## src/rtl/alu_exec_ctrl.sv

```systemverilog
// alu_exec_ctrl: Q1..Q4 execute sequencer for the PIC16C5x ALU datapath.
// Optional conditional skips (DECFSZ/INCFSZ/BTFSC/BTFSS): ALU_CTRL_SKIP_EN.
`ifndef ALU_FUNC_WIDTH
`define ALU_FUNC_WIDTH 5
`define ALU_IDLE  5'd0
`define ALU_ADDWF 5'd1
`define ALU_SUBWF 5'd2
`define ALU_ANDWF 5'd3
`define ALU_IORWF 5'd4
`define ALU_XORWF 5'd5
`define ALU_COMF  5'd6
`define ALU_DECF  5'd7
`define ALU_INCF  5'd8
`define ALU_MOVF  5'd9
`define ALU_RLF   5'd10
`define ALU_RRF   5'd11
`define ALU_SWAPF 5'd12
`define ALU_BCF   5'd13
`define ALU_BSF   5'd14
`define ALU_ANDLW 5'd15
`define ALU_IORLW 5'd16
`define ALU_XORLW 5'd17
`endif

module alu_exec_ctrl #(
  parameter int INST_WIDTH  = 12,
  parameter int FADDR_WIDTH = 5
) (
  input  logic                       clk,
  input  logic                       rst,
  input  logic [INST_WIDTH-1:0]      instIn,
  input  logic                       instValid,
  output logic                       instReady,
  input  logic [7:0]                 fDataIn,
  input  logic [7:0]                 aluResultIn,
  output logic [`ALU_FUNC_WIDTH-1:0] aluFuncOut,
  output logic [2:0]                 bitSelOut,
  output logic [7:0]                 litOut,
  output logic [FADDR_WIDTH-1:0]     fAddrOut,
  output logic                       fReadEn,
  output logic                       fWriteEn,
  output logic                       wWriteEn,
  output logic                       wSrcLit,
  output logic                       ALU_En,
  output logic                       skipOut,
  output logic [1:0]                 phaseOut,
  output logic                       busyOut
);

  typedef enum logic [2:0] {
    S_IDLE,
    S_Q1,
    S_Q2,
    S_Q3,
    S_Q4
  } state_t;

  state_t                  state_q, state_d;
  logic [INST_WIDTH-1:0]   inst_q, inst_d;
  logic                    accept;
  logic                    live;

  logic [`ALU_FUNC_WIDTH-1:0] func_c;
  logic rd_c;
  logic use_d;
  logic wf_fix;
  logic ww_fix;
  logic aen_c;
  logic lit0_c;
  logic wlit_c;
  logic skz_c;
  logic btc_c;
  logic bts_c;
  logic wr_f;
  logic wr_w;

  // Phase sequencer: next state, handshake and phase/busy outputs
  always_comb begin
    state_d   = state_q;
    instReady = 1'b0;
    busyOut   = 1'b0;
    phaseOut  = 2'd0;
    unique case (state_q)
      S_IDLE: begin
        instReady = 1'b1;
        if (instValid) state_d = S_Q1;
      end
      S_Q1: begin
        busyOut  = 1'b1;
        phaseOut = 2'd0;
        state_d  = S_Q2;
      end
      S_Q2: begin
        busyOut  = 1'b1;
        phaseOut = 2'd1;
        state_d  = S_Q3;
      end
      S_Q3: begin
        busyOut  = 1'b1;
        phaseOut = 2'd2;
        state_d  = S_Q4;
      end
      S_Q4: begin
        busyOut   = 1'b1;
        phaseOut  = 2'd3;
        instReady = 1'b1;
        state_d   = instValid ? S_Q1 : S_IDLE;
      end
      default: state_d = S_IDLE;
    endcase
  end

  assign accept = instReady & instValid;

  // Instruction register loads only on an accepted handshake
  always_comb begin
    inst_d = inst_q;
    if (accept) inst_d = instIn;
  end

  // Decode the held instruction word into function and strobe classes
  always_comb begin
    func_c = `ALU_IDLE;
    rd_c   = 1'b0;
    use_d  = 1'b0;
    wf_fix = 1'b0;
    ww_fix = 1'b0;
    aen_c  = 1'b0;
    lit0_c = 1'b0;
    wlit_c = 1'b0;
    skz_c  = 1'b0;
    btc_c  = 1'b0;
    bts_c  = 1'b0;
    unique casez (inst_q[11:0])
      12'b0000_001?_????: begin
        func_c = `ALU_IORLW;
        lit0_c = 1'b1;
        wf_fix = 1'b1;
      end
      12'b0000_010?_????: begin
        func_c = `ALU_ANDLW;
        lit0_c = 1'b1;
        ww_fix = 1'b1;
        aen_c  = 1'b1;
      end
      12'b0000_011?_????: begin
        func_c = `ALU_ANDLW;
        lit0_c = 1'b1;
        wf_fix = 1'b1;
        aen_c  = 1'b1;
      end
      12'b0000_10??_????: begin
        func_c = `ALU_SUBWF;
        rd_c = 1'b1; use_d = 1'b1; aen_c = 1'b1;
      end
      12'b0000_11??_????: begin
        func_c = `ALU_DECF;
        rd_c = 1'b1; use_d = 1'b1; aen_c = 1'b1;
      end
      12'b0001_00??_????: begin
        func_c = `ALU_IORWF;
        rd_c = 1'b1; use_d = 1'b1; aen_c = 1'b1;
      end
      12'b0001_01??_????: begin
        func_c = `ALU_ANDWF;
        rd_c = 1'b1; use_d = 1'b1; aen_c = 1'b1;
      end
      12'b0001_10??_????: begin
        func_c = `ALU_XORWF;
        rd_c = 1'b1; use_d = 1'b1; aen_c = 1'b1;
      end
      12'b0001_11??_????: begin
        func_c = `ALU_ADDWF;
        rd_c = 1'b1; use_d = 1'b1; aen_c = 1'b1;
      end
      12'b0010_00??_????: begin
        func_c = `ALU_MOVF;
        rd_c = 1'b1; use_d = 1'b1; aen_c = 1'b1;
      end
      12'b0010_01??_????: begin
        func_c = `ALU_COMF;
        rd_c = 1'b1; use_d = 1'b1; aen_c = 1'b1;
      end
      12'b0010_10??_????: begin
        func_c = `ALU_INCF;
        rd_c = 1'b1; use_d = 1'b1; aen_c = 1'b1;
      end
      12'b0011_00??_????: begin
        func_c = `ALU_RRF;
        rd_c = 1'b1; use_d = 1'b1; aen_c = 1'b1;
      end
      12'b0011_01??_????: begin
        func_c = `ALU_RLF;
        rd_c = 1'b1; use_d = 1'b1; aen_c = 1'b1;
      end
      12'b0011_10??_????: begin
        func_c = `ALU_SWAPF;
        rd_c = 1'b1; use_d = 1'b1;
      end
      12'b0100_????_????: begin
        func_c = `ALU_BCF;
        rd_c = 1'b1; wf_fix = 1'b1;
      end
      12'b0101_????_????: begin
        func_c = `ALU_BSF;
        rd_c = 1'b1; wf_fix = 1'b1;
      end
      12'b1100_????_????: begin
        ww_fix = 1'b1;
        wlit_c = 1'b1;
      end
      12'b1101_????_????: begin
        func_c = `ALU_IORLW;
        ww_fix = 1'b1; aen_c = 1'b1;
      end
      12'b1110_????_????: begin
        func_c = `ALU_ANDLW;
        ww_fix = 1'b1; aen_c = 1'b1;
      end
      12'b1111_????_????: begin
        func_c = `ALU_XORLW;
        ww_fix = 1'b1; aen_c = 1'b1;
      end
`ifdef ALU_CTRL_SKIP_EN
      12'b0010_11??_????: begin
        func_c = `ALU_DECF;
        rd_c = 1'b1; use_d = 1'b1; skz_c = 1'b1;
      end
      12'b0011_11??_????: begin
        func_c = `ALU_INCF;
        rd_c = 1'b1; use_d = 1'b1; skz_c = 1'b1;
      end
      12'b0110_????_????: begin
        rd_c = 1'b1; btc_c = 1'b1;
      end
      12'b0111_????_????: begin
        rd_c = 1'b1; bts_c = 1'b1;
      end
`endif
      default: ;
    endcase
  end

  assign wr_f = wf_fix | (use_d & inst_q[5]);
  assign wr_w = ww_fix | (use_d & ~inst_q[5]);

  assign aluFuncOut = func_c;
  assign bitSelOut  = inst_q[7:5];
  assign litOut     = lit0_c ? 8'h00 : inst_q[7:0];
  assign fAddrOut   = inst_q[FADDR_WIDTH-1:0];

`ifdef ALU_CTRL_SKIP_EN
  logic pend_q, pend_d;
  logic annul_q, annul_d;
  logic skip_hit;
  logic skip_now;
  logic sel_bit;

  assign live = ~annul_q;

  // Skip resolution in Q4 and hand-off of the annul flag to the next word
  always_comb begin
    sel_bit  = fDataIn[inst_q[7:5]];
    skip_hit = (skz_c & (aluResultIn == 8'h00)) |
               (btc_c & ~sel_bit) |
               (bts_c & sel_bit);
    skip_now = (state_q == S_Q4) & live & skip_hit;
    pend_d   = pend_q;
    annul_d  = annul_q;
    if (accept) begin
      annul_d = pend_q | skip_now;
      pend_d  = 1'b0;
    end else if (skip_now) begin
      pend_d = 1'b1;
    end
  end

  assign skipOut = skip_now;

  // Skip bookkeeping registers
  always_ff @(posedge clk or posedge rst) begin
    if (rst) begin
      pend_q  <= 1'b0;
      annul_q <= 1'b0;
    end else begin
      pend_q  <= pend_d;
      annul_q <= annul_d;
    end
  end
`else
  logic unused_skip_inputs;

  assign live    = 1'b1;
  assign skipOut = 1'b0;
  assign unused_skip_inputs = ^{aluResultIn, fDataIn,
                                skz_c, btc_c, bts_c};
`endif

  // Phase-gated strobes; an annulled word drives none of them
  always_comb begin
    fReadEn  = live & (state_q == S_Q2) & rd_c;
    fWriteEn = live & (state_q == S_Q4) & wr_f;
    wWriteEn = live & (state_q == S_Q4) & wr_w;
    wSrcLit  = live & (state_q == S_Q4) & wlit_c;
    ALU_En   = live & (state_q == S_Q4) & aen_c;
  end

  // State and instruction registers
  always_ff @(posedge clk or posedge rst) begin
    if (rst) begin
      state_q <= S_IDLE;
      inst_q  <= '0;
    end else begin
      state_q <= state_d;
      inst_q  <= inst_d;
    end
  end

endmodule
```

## config.mk

```make
export PLATFORM = asap7
export DESIGN_NAME = alu_exec_ctrl
export DESIGN_NICKNAME = d
export VERILOG_FILES = /design/src/rtl/alu_exec_ctrl.sv
export SDC_FILE = /design/constraint.sdc
export NUM_CORES = 1
export LEC_CHECK = 0
export ABC_AREA = 1
export BUFFER_PORTS_ARGS = -buffer_cell BUFx2_ASAP7_75t_R
export CAP_MARGIN = 20
export CORE_ASPECT_RATIO = 0.5
export CORE_MARGIN = 1.2
export CORE_UTILIZATION = 50
export CORNER = BC
export CTS_CLUSTER_DIAMETER = 50
export CTS_CLUSTER_SIZE = 12
export DETAILED_ROUTE_END_ITERATION = 6
export GPL_TIMING_DRIVEN = 0
export HOLD_SLACK_MARGIN = 8.0
export PLACE_DENSITY = 0.82
export SLEW_MARGIN = 20
export SYNTH_ARGS = -nofsm -noshare
export SYNTH_HDL_FRONTEND = slang
export SYNTH_SLANG_ARGS = --single-unit
```

## constraint.sdc

```tcl
# times in ps, capacitances in fF
create_clock -name clk -period 277 [get_ports clk]
set_input_delay 27.7 -clock clk [delete_from_list [all_inputs] [get_ports clk]]
set_output_delay 27.7 -clock clk [all_outputs]
set_load 2 [all_outputs]
```

==> results.sh, run 1 <==
export IMPL_status="complete, no violations"
export IMPL_slowest_delay_ps=69
export IMPL_clock_latency_ps=32
export IMPL_firstDrtPassIters=3
export IMPL_p_switching_mw=0.448
export IMPL_ioPinCount=62
export IMPL_final_common_cell="BUFx2"
export IMPL_wl_per_cell_um=1.57
export IMPL_synthToLayoutAreaGrowth_pct=25.3
export IMPL_start_util=0.553
export IMPL_powerDensity_nw_per_um2=35400
export IMPL_dr_total_vias=1552
export IMPL_drc=0
export IMPL_post_place_cells=255
export IMPL_grt_max_degree=16
export IMPL_grt_pass1_wl_um=660
export IMPL_detail_route_antenna_nets=0
export IMPL_synth_top_area_share=0.288
export IMPL_min_path_type="in2async"
export IMPL_synth_warning_count=1
export IMPL_clkSinkCount=15
export IMPL_maxCapViolCount=0
export IMPL_final_cell_mix="61 x BUFx2, 22 x NAND2x1, 17 x AND3x1, 17 x AO21x1, 17 x INVx1"
export IMPL_cts_max_path_buffers=2
export IMPL_grt_pass1_vias=1473
export IMPL_ys_seq_elements=15
export IMPL_crit_buf_inv=3
export IMPL_hold_violations=0
export IMPL_timing_final_crit_share=0.923
export IMPL_synth_seq_area_share=0.288
export IMPL_synth_distinct_cells=27
export IMPL_ir_worst_vdd_mv=7.32
export IMPL_total_leakage_power_nw=13.7
export IMPL_worstSetupEndpointType="output port"
export IMPL_slowest_stage="DFFASRHQNx1"
export IMPL_hold_buffers=0
export IMPL_drive_gt1_frac=0.419
export IMPL_slew_headroom=0.703
export IMPL_core_area_sq_um=35.6
export IMPL_wl_m3_um=201
export IMPL_cp_start_kind="flop"
export IMPL_grt_ovfl_total=0
export IMPL_setup_tns_ps=0
export IMPL_clkPwrFrac=0.051
export IMPL_p_int_mw=0.427
export IMPL_slew_viol_final=0
export IMPL_viasPerCell=5.99
export IMPL_nets=261
export IMPL_wl_m4_um=37
export IMPL_crit_path_cell_trace="INVx3 > NAND2x1 > INVx2 > NAND2x2 > NAND3x2 > NOR2x2 > AOI21x1 > BUFx2"
export IMPL_die_x_um=11.3
export IMPL_cp_required_ps=249
export IMPL_clock_skew_ps=2.43
export IMPL_p_comb_frac=0.743
export IMPL_netlist_area_sq_um=19.7
export IMPL_yosys_top_cells_area="DFFASRHQNx1 29%, NAND2x1 9.8%, AND3x1 7.5%"
export IMPL_cts_buffers_inserted=3
export IMPL_io_buffer_count=44
export IMPL_n_antenna_cell=0
export IMPL_path_max_fanout=6
export IMPL_tightest_slew_ps=95.2
export IMPL_fmax_mhz=3910
export IMPL_wl_um=406
export IMPL_finalSetupViolCount=0
export IMPL_postCtsSetupRepairBufs=0
export IMPL_instances_no_fill=259
export IMPL_path_clk_slew_ps=20
export IMPL_synthCells=167
export IMPL_gp_congestion=0.558
export IMPL_period_minus_slack_ps=256
export IMPL_cts_tree="built"
export IMPL_crit_family="flip-flops"
export IMPL_wl_m2_um=142
export IMPL_worst_setup_path_type="reg2out"
export IMPL_swShare=0.512
export IMPL_yosys_area_top_type="DFFASRHQNx1"
export IMPL_row_count=15
export IMPL_die_area_sq_um=77.2
export IMPL_ys_flop_type="DFFASRHQNx1"
export IMPL_htree_levels=1
export IMPL_die_h_um=6.84
export IMPL_drtIter0Drc=19
export IMPL_async_flop_share=1.00
export IMPL_post_cts_resized=0
export IMPL_place_hpwl_um=340
export IMPL_arrival_ps=228
export IMPL_cts_root_buf="BUFx2"
export IMPL_pwr_share_seq=0.206
export IMPL_grt_total_usage=0.0651
export IMPL_rsz0062_at_grt="false"
export IMPL_synth_area_per_cell_sq_um=0.118
==> per-stage QoR <==
| step | total power, mW | setup slack, ps | instance area (sq um) | util | hold WS, ps |
|---|---|---|---|---|---|
| 6_report | 0.876 | 21.3 | 24.7 | 0.693 | 15.1 |
| 5_1_grt | 0.915 | 11.4 | 24.7 | 0.693 | 13.9 |
| 4_1_cts | 0.882 | 22.9 | 24.7 | 0.693 | 13.7 |
| 3_5_place_dp | 0.838 | 59.7 | 24.4 | 0.685 | 44.3 |
| 3_3_place_gp | 0.828 | 61.7 | 24.4 | 0.685 | 43.5 |
| 2_1_floorplan | 0.688 | 84.4 | 20.3 | - | 33.2 |
==> cells in the mapped netlist (2+ instances only) <==
master / number
BUFx2: 13
AND3x1: 17
NOR3x1: 5
NAND3x2: 2
AOI21x1: 7
AO21x1: 17
DFFASRHQNx1: 15
NAND2x2: 6
NAND3x1: 3
NOR2x1: 9
OAI21x1: 2
NAND2x1: 22
INVx1: 17
NOR2x2: 5
AND2x2: 4
INVx3: 4
INVx2: 9
==> state kept, by name, indices dropped and copies added, names as in the netlist <==
name,cells
state_q,3
inst_q,12
==> power groups by stage <==
stage                     clock network (mW)  logic, mW  registers [mW]
after detailed placement                   0      0.655           0.182
after floorplan                            0      0.510           0.178
after CTS                             0.0454      0.657           0.180
after global placement                     0      0.646           0.182
after global routing                  0.0475      0.684           0.183
final                                 0.0449      0.651           0.180
==> logic make-up after synthesis <==
family,count (synthesis),synth area share
AND/OR/NAND/NOR,79,0.439
buffers and inverters,44,0.135
AO/OA/AOI/OAI,27,0.134
flip-flops,15,0.288
other,2,0.00443
==> cell type report <==
type	count	area [sq um]
Tap cell	30	0.875
Timing Repair Buffer	44	3.21
Multi-Input combinational cell	106	11.3
Inverter	30	1.56
Sequential cell	15	5.69
Tie cell	16	0.700
Clock buffer	4	0.292
Fill cell	211	10.9
Buffer	14	1.09
==> routing by layer <==
layer | up-vias | track usage | part of all wire
M1 | 621 | - | -
M6 | 0 | 0 | 0
M2 | 808 | 0.132 | 0.35
M4 | 34 | 0.0241 | 0.091
M3 | 89 | 0.133 | 0.50
M5 | 0 | 0.0280 | 0.062
M7 | - | 0 | 0
==> worst paths after layout <==
path	start	end	slack [ps]	cells past startpoint
max	inst_q[9]	fReadEn	21	8
min	rst	inst_q[0]	15	2
max reg2reg	state_q[0]	inst_q[10]	118	4
min reg2reg	state_q[2]	state_q[2]	44	1
max in group asynchronous	rst	inst_q[5]	245	2
min in group clk	instIn[1]	inst_q[1]	15	3
(Power assumes the default switching activity.)
==> run 2: changes to the inputs <==
CORE_UTILIZATION = 25   (was 50)
PLACE_DENSITY = not set   (was 0.82)
==> run 2 against run 1 <==
Compared with the run above: final area rose by 2.0%; worst hold slack got worse by 5.0 ps; sequential share of layout area is 0.45 points lower; combinational power barely moved; via count hardly changed; highest routed layer unchanged.
==> results.sh, run 2 (synthesized netlist as in run 1, its figures left out) <==
export IMPL_arrival_ps=231
export IMPL_place_hpwl_um=364
export IMPL_n_antenna_cell=0
export IMPL_hold_buffers=0
export IMPL_slew_viol_final=0
export IMPL_drtIter0Drc=12
export IMPL_post_place_ws_ps=59.9
export IMPL_worstSetupEndpointType="output port"
export IMPL_grt_total_usage=0.0401
export IMPL_wl_per_cell_um=1.54
export IMPL_top_regs="inst_q x12, state_q x3"
export IMPL_viasPerCell=5.69
export IMPL_final_cell_mix="58 x BUFx2, 22 x NAND2x1, 17 x AND3x1, 17 x AO21x1, 17 x INVx1"
export IMPL_maxCapViolCount=0
export IMPL_grt_max_degree=16
export IMPL_grt_ovfl_total=0
export IMPL_cts_root_buf="BUFx4"
export IMPL_slew_headroom=0.707
export IMPL_status="complete, no violations"
export IMPL_start_util=0.266
export IMPL_die_x_um=15.0
export IMPL_setup_tns_ps=0
export IMPL_tightest_slew_ps=93.8
export IMPL_wl_m2_um=156
export IMPL_total_leakage_power_nw=13.8
export IMPL_min_path_type="in2async"
export IMPL_post_cts_resized=0
export IMPL_hold_violations=0
export IMPL_htree_levels=1
export IMPL_powerDensity_nw_per_um2=35100
export IMPL_die_h_um=8.68
export IMPL_cp_start_kind="flop"
export IMPL_finalSetupViolCount=0
export IMPL_io_buffer_count=44
export IMPL_path_max_fanout=6
export IMPL_cts_max_path_buffers=2
export IMPL_gp_congestion=0.526
export IMPL_clock_latency_ps=36
export IMPL_postCtsSetupRepairBufs=0
export IMPL_dr_total_vias=1553
export IMPL_largest_reg_flops=12
export IMPL_firstDrtPassIters=2
export IMPL_ir_worst_vdd_mv=5.72
export IMPL_wl_m3_um=197
export IMPL_wl_um=421
export IMPL_regMostFlops="inst_q"
export IMPL_rsz0062_at_grt="false"
export IMPL_cp_required_ps=249
export IMPL_core_area_sq_um=74.1
export IMPL_path_clk_slew_ps=14
export IMPL_setup_slack_ps=18.5
export IMPL_grt_pass1_wl_um=690
export IMPL_cts_tree="built"
export IMPL_wl_m4_um=18
export IMPL_clock_skew_ps=0.786
export IMPL_drive_gt1_frac=0.419
export IMPL_row_count=22
export IMPL_nets=261
export IMPL_ioPinCount=62
export IMPL_worst_setup_path_type="reg2out"
export IMPL_synthToLayoutAreaGrowth_pct=27.8
export IMPL_die_area_sq_um=130
export IMPL_cts_buffers_inserted=3
export IMPL_drc=0
export IMPL_grt_pass1_vias=1500
export IMPL_clkSinkCount=15
export IMPL_detail_route_antenna_nets=0
export IMPL_timing_final_crit_share=0.933
export IMPL_period_minus_slack_ps=259
export IMPL_final_common_cell="BUFx2"
export IMPL_fmax_mhz=3870
[run 2: worst paths after layout]
kind	slack [ps]	cells after the start	startpoint	endpoint
min reg2reg	46	1	state_q[2]	state_q[2]
min	10	2	rst	inst_q[4]
min in group clk	11	3	instIn[7]	inst_q[7]
max reg2reg	120	4	state_q[0]	inst_q[10]
max in group asynchronous	251	2	rst	inst_q[9]
max	18	8	inst_q[9]	fReadEn
[run 2: stage by stage]
step	instance area, sq um	utilization	instances	total power, mW	hold slack [ps]
global route	25.2	0.340	273	0.929	10.5
global placement	24.8	0.335	269	0.835	43.6
detailed placement	24.8	0.335	269	0.840	45.6
CTS	25.2	0.340	273	0.896	10.4
floorplan	20.3	-	181	0.688	33.2
finish	25.2	0.340	273	0.886	10.1
[run 2: layout make-up]
class                      count  area, sq um
multi-input combinational    106         11.3
inverter                      30         1.56
tap                           44         1.28
fill                         390         48.9
sequential                    15         5.69
clock buffer                   4        0.379
buffer                        14         1.09
tie                           16        0.700
timing repair buffer          44         3.21
[run 2: critical path: stages, from the launching register on]
cell and delay (ps):
DFFASRHQNx1 67, INVx3 20, NAND2x1 18, INVx2 14
NAND2x2 14, NAND3x2 18, NOR2x2 14, AOI21x1 10
BUFx2 17
[run 2: power by group]
group	switching, mW	leakage (nW)	internal, mW
clock	0.0259	0.272	0.0306
combinational	0.378	11.9	0.272
sequential	0.0427	1.71	0.137
total	0.447	13.8	0.439
[run 2: layer usage]
| layer | share of wire | vias up | track usage |
|---|---|---|---|
| M1 | - | 621 | - |
| M2 | 0.37 | 811 | 0.0784 |
| M3 | 0.47 | 80 | 0.0805 |
| M4 | 0.043 | 41 | 0.00719 |
| M5 | 0.12 | 0 | 0.0306 |
| M6 | 0 | 0 | 0 |
| M7 | 0 | - | 0 |
==> run 3: changes to the inputs <==
CORE_ASPECT_RATIO = 0.9   (was 0.5)
CORE_MARGIN = 1   (was 1.2)
PLACE_DENSITY = 0.53   (was not set)
==> run 3 against run 2 <==
Compared with the run above: worst hold slack improved by 2.9 ps; largest power group unchanged; register-to-register slack about the same; fmax increased by 2.1%; largest cell class unchanged; via count decreased by 2.6%; first-iteration DRC count decreased by 75%; clock power increased by 16%; global-route usage increased by 0.42 points; die area decreased by 8.8%.
==> results.sh, run 3 (synthesized netlist as in run 1, its figures left out) <==
export IMPL_die_h_um=10.4
export IMPL_final_common_cell="BUFx2"
export IMPL_dr_total_vias=1512
export IMPL_row_count=30
export IMPL_nets=261
export IMPL_gp_congestion=0.522
export IMPL_maxCapViolCount=0
export IMPL_hold_buffers=0
export IMPL_place_hpwl_um=349
export IMPL_wl_m4_um=42
export IMPL_rrSetupSlack_ps=120
export IMPL_detail_route_antenna_nets=0
export IMPL_path_depth=8
export IMPL_finalSetupViolCount=0
export IMPL_die_x_um=11.4
export IMPL_core_area_sq_um=75.2
export IMPL_reg2reg_to="inst_q[9]"
export IMPL_setup_tns_ps=0
export IMPL_crit_buf_inv=3
export IMPL_post_place_ws_ps=58.7
export IMPL_n_antenna_cell=0
export IMPL_cp_start_kind="flop"
export IMPL_cp_required_ps=249
export IMPL_grt_pass1_wl_um=682
export IMPL_cts_tree="built"
export IMPL_crit_family="flip-flops"
export IMPL_clkSinkCount=15
export IMPL_ioPinCount=62
export IMPL_status="complete, no violations"
export IMPL_post_place_cells=285
export IMPL_path_clk_slew_ps=20
export IMPL_io_buffer_count=44
export IMPL_htree_levels=1
export IMPL_slowest_stage="DFFASRHQNx1"
export IMPL_hold_violations=0
export IMPL_r2r_start="state_q[0]"
export IMPL_top_regs="inst_q x12, state_q x3"
export IMPL_cp_endpoint="fReadEn"
export IMPL_powerDensity_nw_per_um2=34600
export IMPL_final_cell_mix="60 x BUFx2, 22 x NAND2x1, 17 x AND3x1, 17 x AO21x1, 17 x INVx1"
export IMPL_die_area_sq_um=118
export IMPL_timing_final_crit_share=0.914
export IMPL_cts_root_buf="BUFx2"
export IMPL_viasPerCell=5.23
export IMPL_firstDrtPassIters=2
export IMPL_grt_pass1_vias=1450
export IMPL_wl_um=410
export IMPL_crit_path_cell_trace="INVx3 > NAND2x1 > INVx2 > NAND2x2 > NAND3x2 > NOR2x2 > AOI21x1 > BUFx2"
export IMPL_pwr_share_seq=0.201
export IMPL_period_minus_slack_ps=253
export IMPL_clkPwrFrac=0.074
export IMPL_swShare=0.499
export IMPL_worstSetupEndpointType="output port"
export IMPL_slowest_delay_ps=68
export IMPL_p_int_mw=0.447
export IMPL_cts_buffers_inserted=3
export IMPL_total_power_mw=0.891
export IMPL_instances_no_fill=289
export IMPL_reg2regPathDepth=4
export IMPL_post_cts_resized=0
export IMPL_arrival_ps=226
export IMPL_total_leakage_power_nw=13.9
export IMPL_path_max_fanout=6
export IMPL_grt_ovfl_total=0
export IMPL_post_route_cell_area_sq_um=25.7
export IMPL_clock_latency_ps=31
export IMPL_synthToLayoutAreaGrowth_pct=30.5
export IMPL_setup_slack_ps=23.7
export IMPL_fmax_mhz=3950
export IMPL_holdWs_ps=12.9
export IMPL_wl_m3_um=189
export IMPL_wl_m2_um=165
export IMPL_largest_reg_flops=12
export IMPL_ff_latch_area_sq_um=5.69
export IMPL_p_comb_frac=0.725
export IMPL_rsz0062_at_grt="false"
export IMPL_drc=0
export IMPL_start_util=0.262
export IMPL_slew_viol_final=0
export IMPL_cts_max_path_buffers=2
export IMPL_min_path_type="in2async"
export IMPL_fillCellCount=426
export IMPL_drive_gt1_frac=0.419
export IMPL_postCtsSetupRepairBufs=0
export IMPL_wl_per_cell_um=1.42
export IMPL_crit_path_start="inst_q[9]"
export IMPL_grt_max_degree=16
export IMPL_slew_headroom=0.709
export IMPL_worst_setup_path_type="reg2out"
export IMPL_clock_skew_ps=1.92
export IMPL_grt_total_usage=0.0442
export IMPL_dpl_cell_area_sq_um=25.3
export IMPL_multi_input_area_sq_um=11.3
export IMPL_regMostFlops="inst_q"
export IMPL_utilization=0.342
export IMPL_ir_worst_vdd_mv=5.52
export IMPL_drtIter0Drc=3
export IMPL_p_switching_mw=0.444
export IMPL_tightest_slew_ps=93.0
run 3: cell types whose count changed in the layout (fill, tap and decap cells not counted):
cell,previous run,this run
BUFx4,3,0
BUFx2,58,60
BUFx12,0,1
run 3: metal layers:
| layer | share of wire | global-route usage | up-vias |
|---|---|---|---|
| M4 | 0.10 | 0.0237 | 22 |
| M5 | 0.032 | 0.0119 | 0 |
| M2 | 0.40 | 0.0976 | 792 |
| M7 | 0 | 0 | - |
| M1 | - | - | 621 |
| M3 | 0.46 | 0.0834 | 77 |
| M6 | 0 | 0 | 0 |
run 3: final cells by class:
cell class,instances,share of cell area
Buffer,14,0.0425
Clock buffer,4,0.0176
Inverter,30,0.0606
Multi-Input combinational cell,106,0.439
Sequential cell,15,0.221
Tap cell,60,0.0680
Tie cell,16,0.0272
Timing Repair Buffer,44,0.125
run 3: worst min path at each step:
stage | start | slack [ps] | cells past startpoint | to
floorplan | rst | 33 | 1 | inst_q[0]
global placement | state_q[2] | 43 | 1 | state_q[2]
finish | rst | 13 | 2 | inst_q[1]
CTS | rst | 14 | 2 | inst_q[1]
global route | instIn[1] | 14 | 3 | inst_q[1]
detailed placement | state_q[2] | 44 | 1 | state_q[2]
run 3: worst reg2reg max path, stage by stage, from the launching register on:
cell	delay, ps
DFFASRHQNx1	53
AND2x2	30
NAND2x1	18
BUFx2	27
AO21x1	18
run 3: power groups by stage:
stage	Clock, mW	Sequential (mW)	Combinational (mW)
detailed placement	0	0.183	0.656
floorplan	0	0.178	0.510
finish	0.0656	0.180	0.646
global route	0.0683	0.183	0.682
global placement	0	0.182	0.654
CTS	0.0664	0.180	0.657
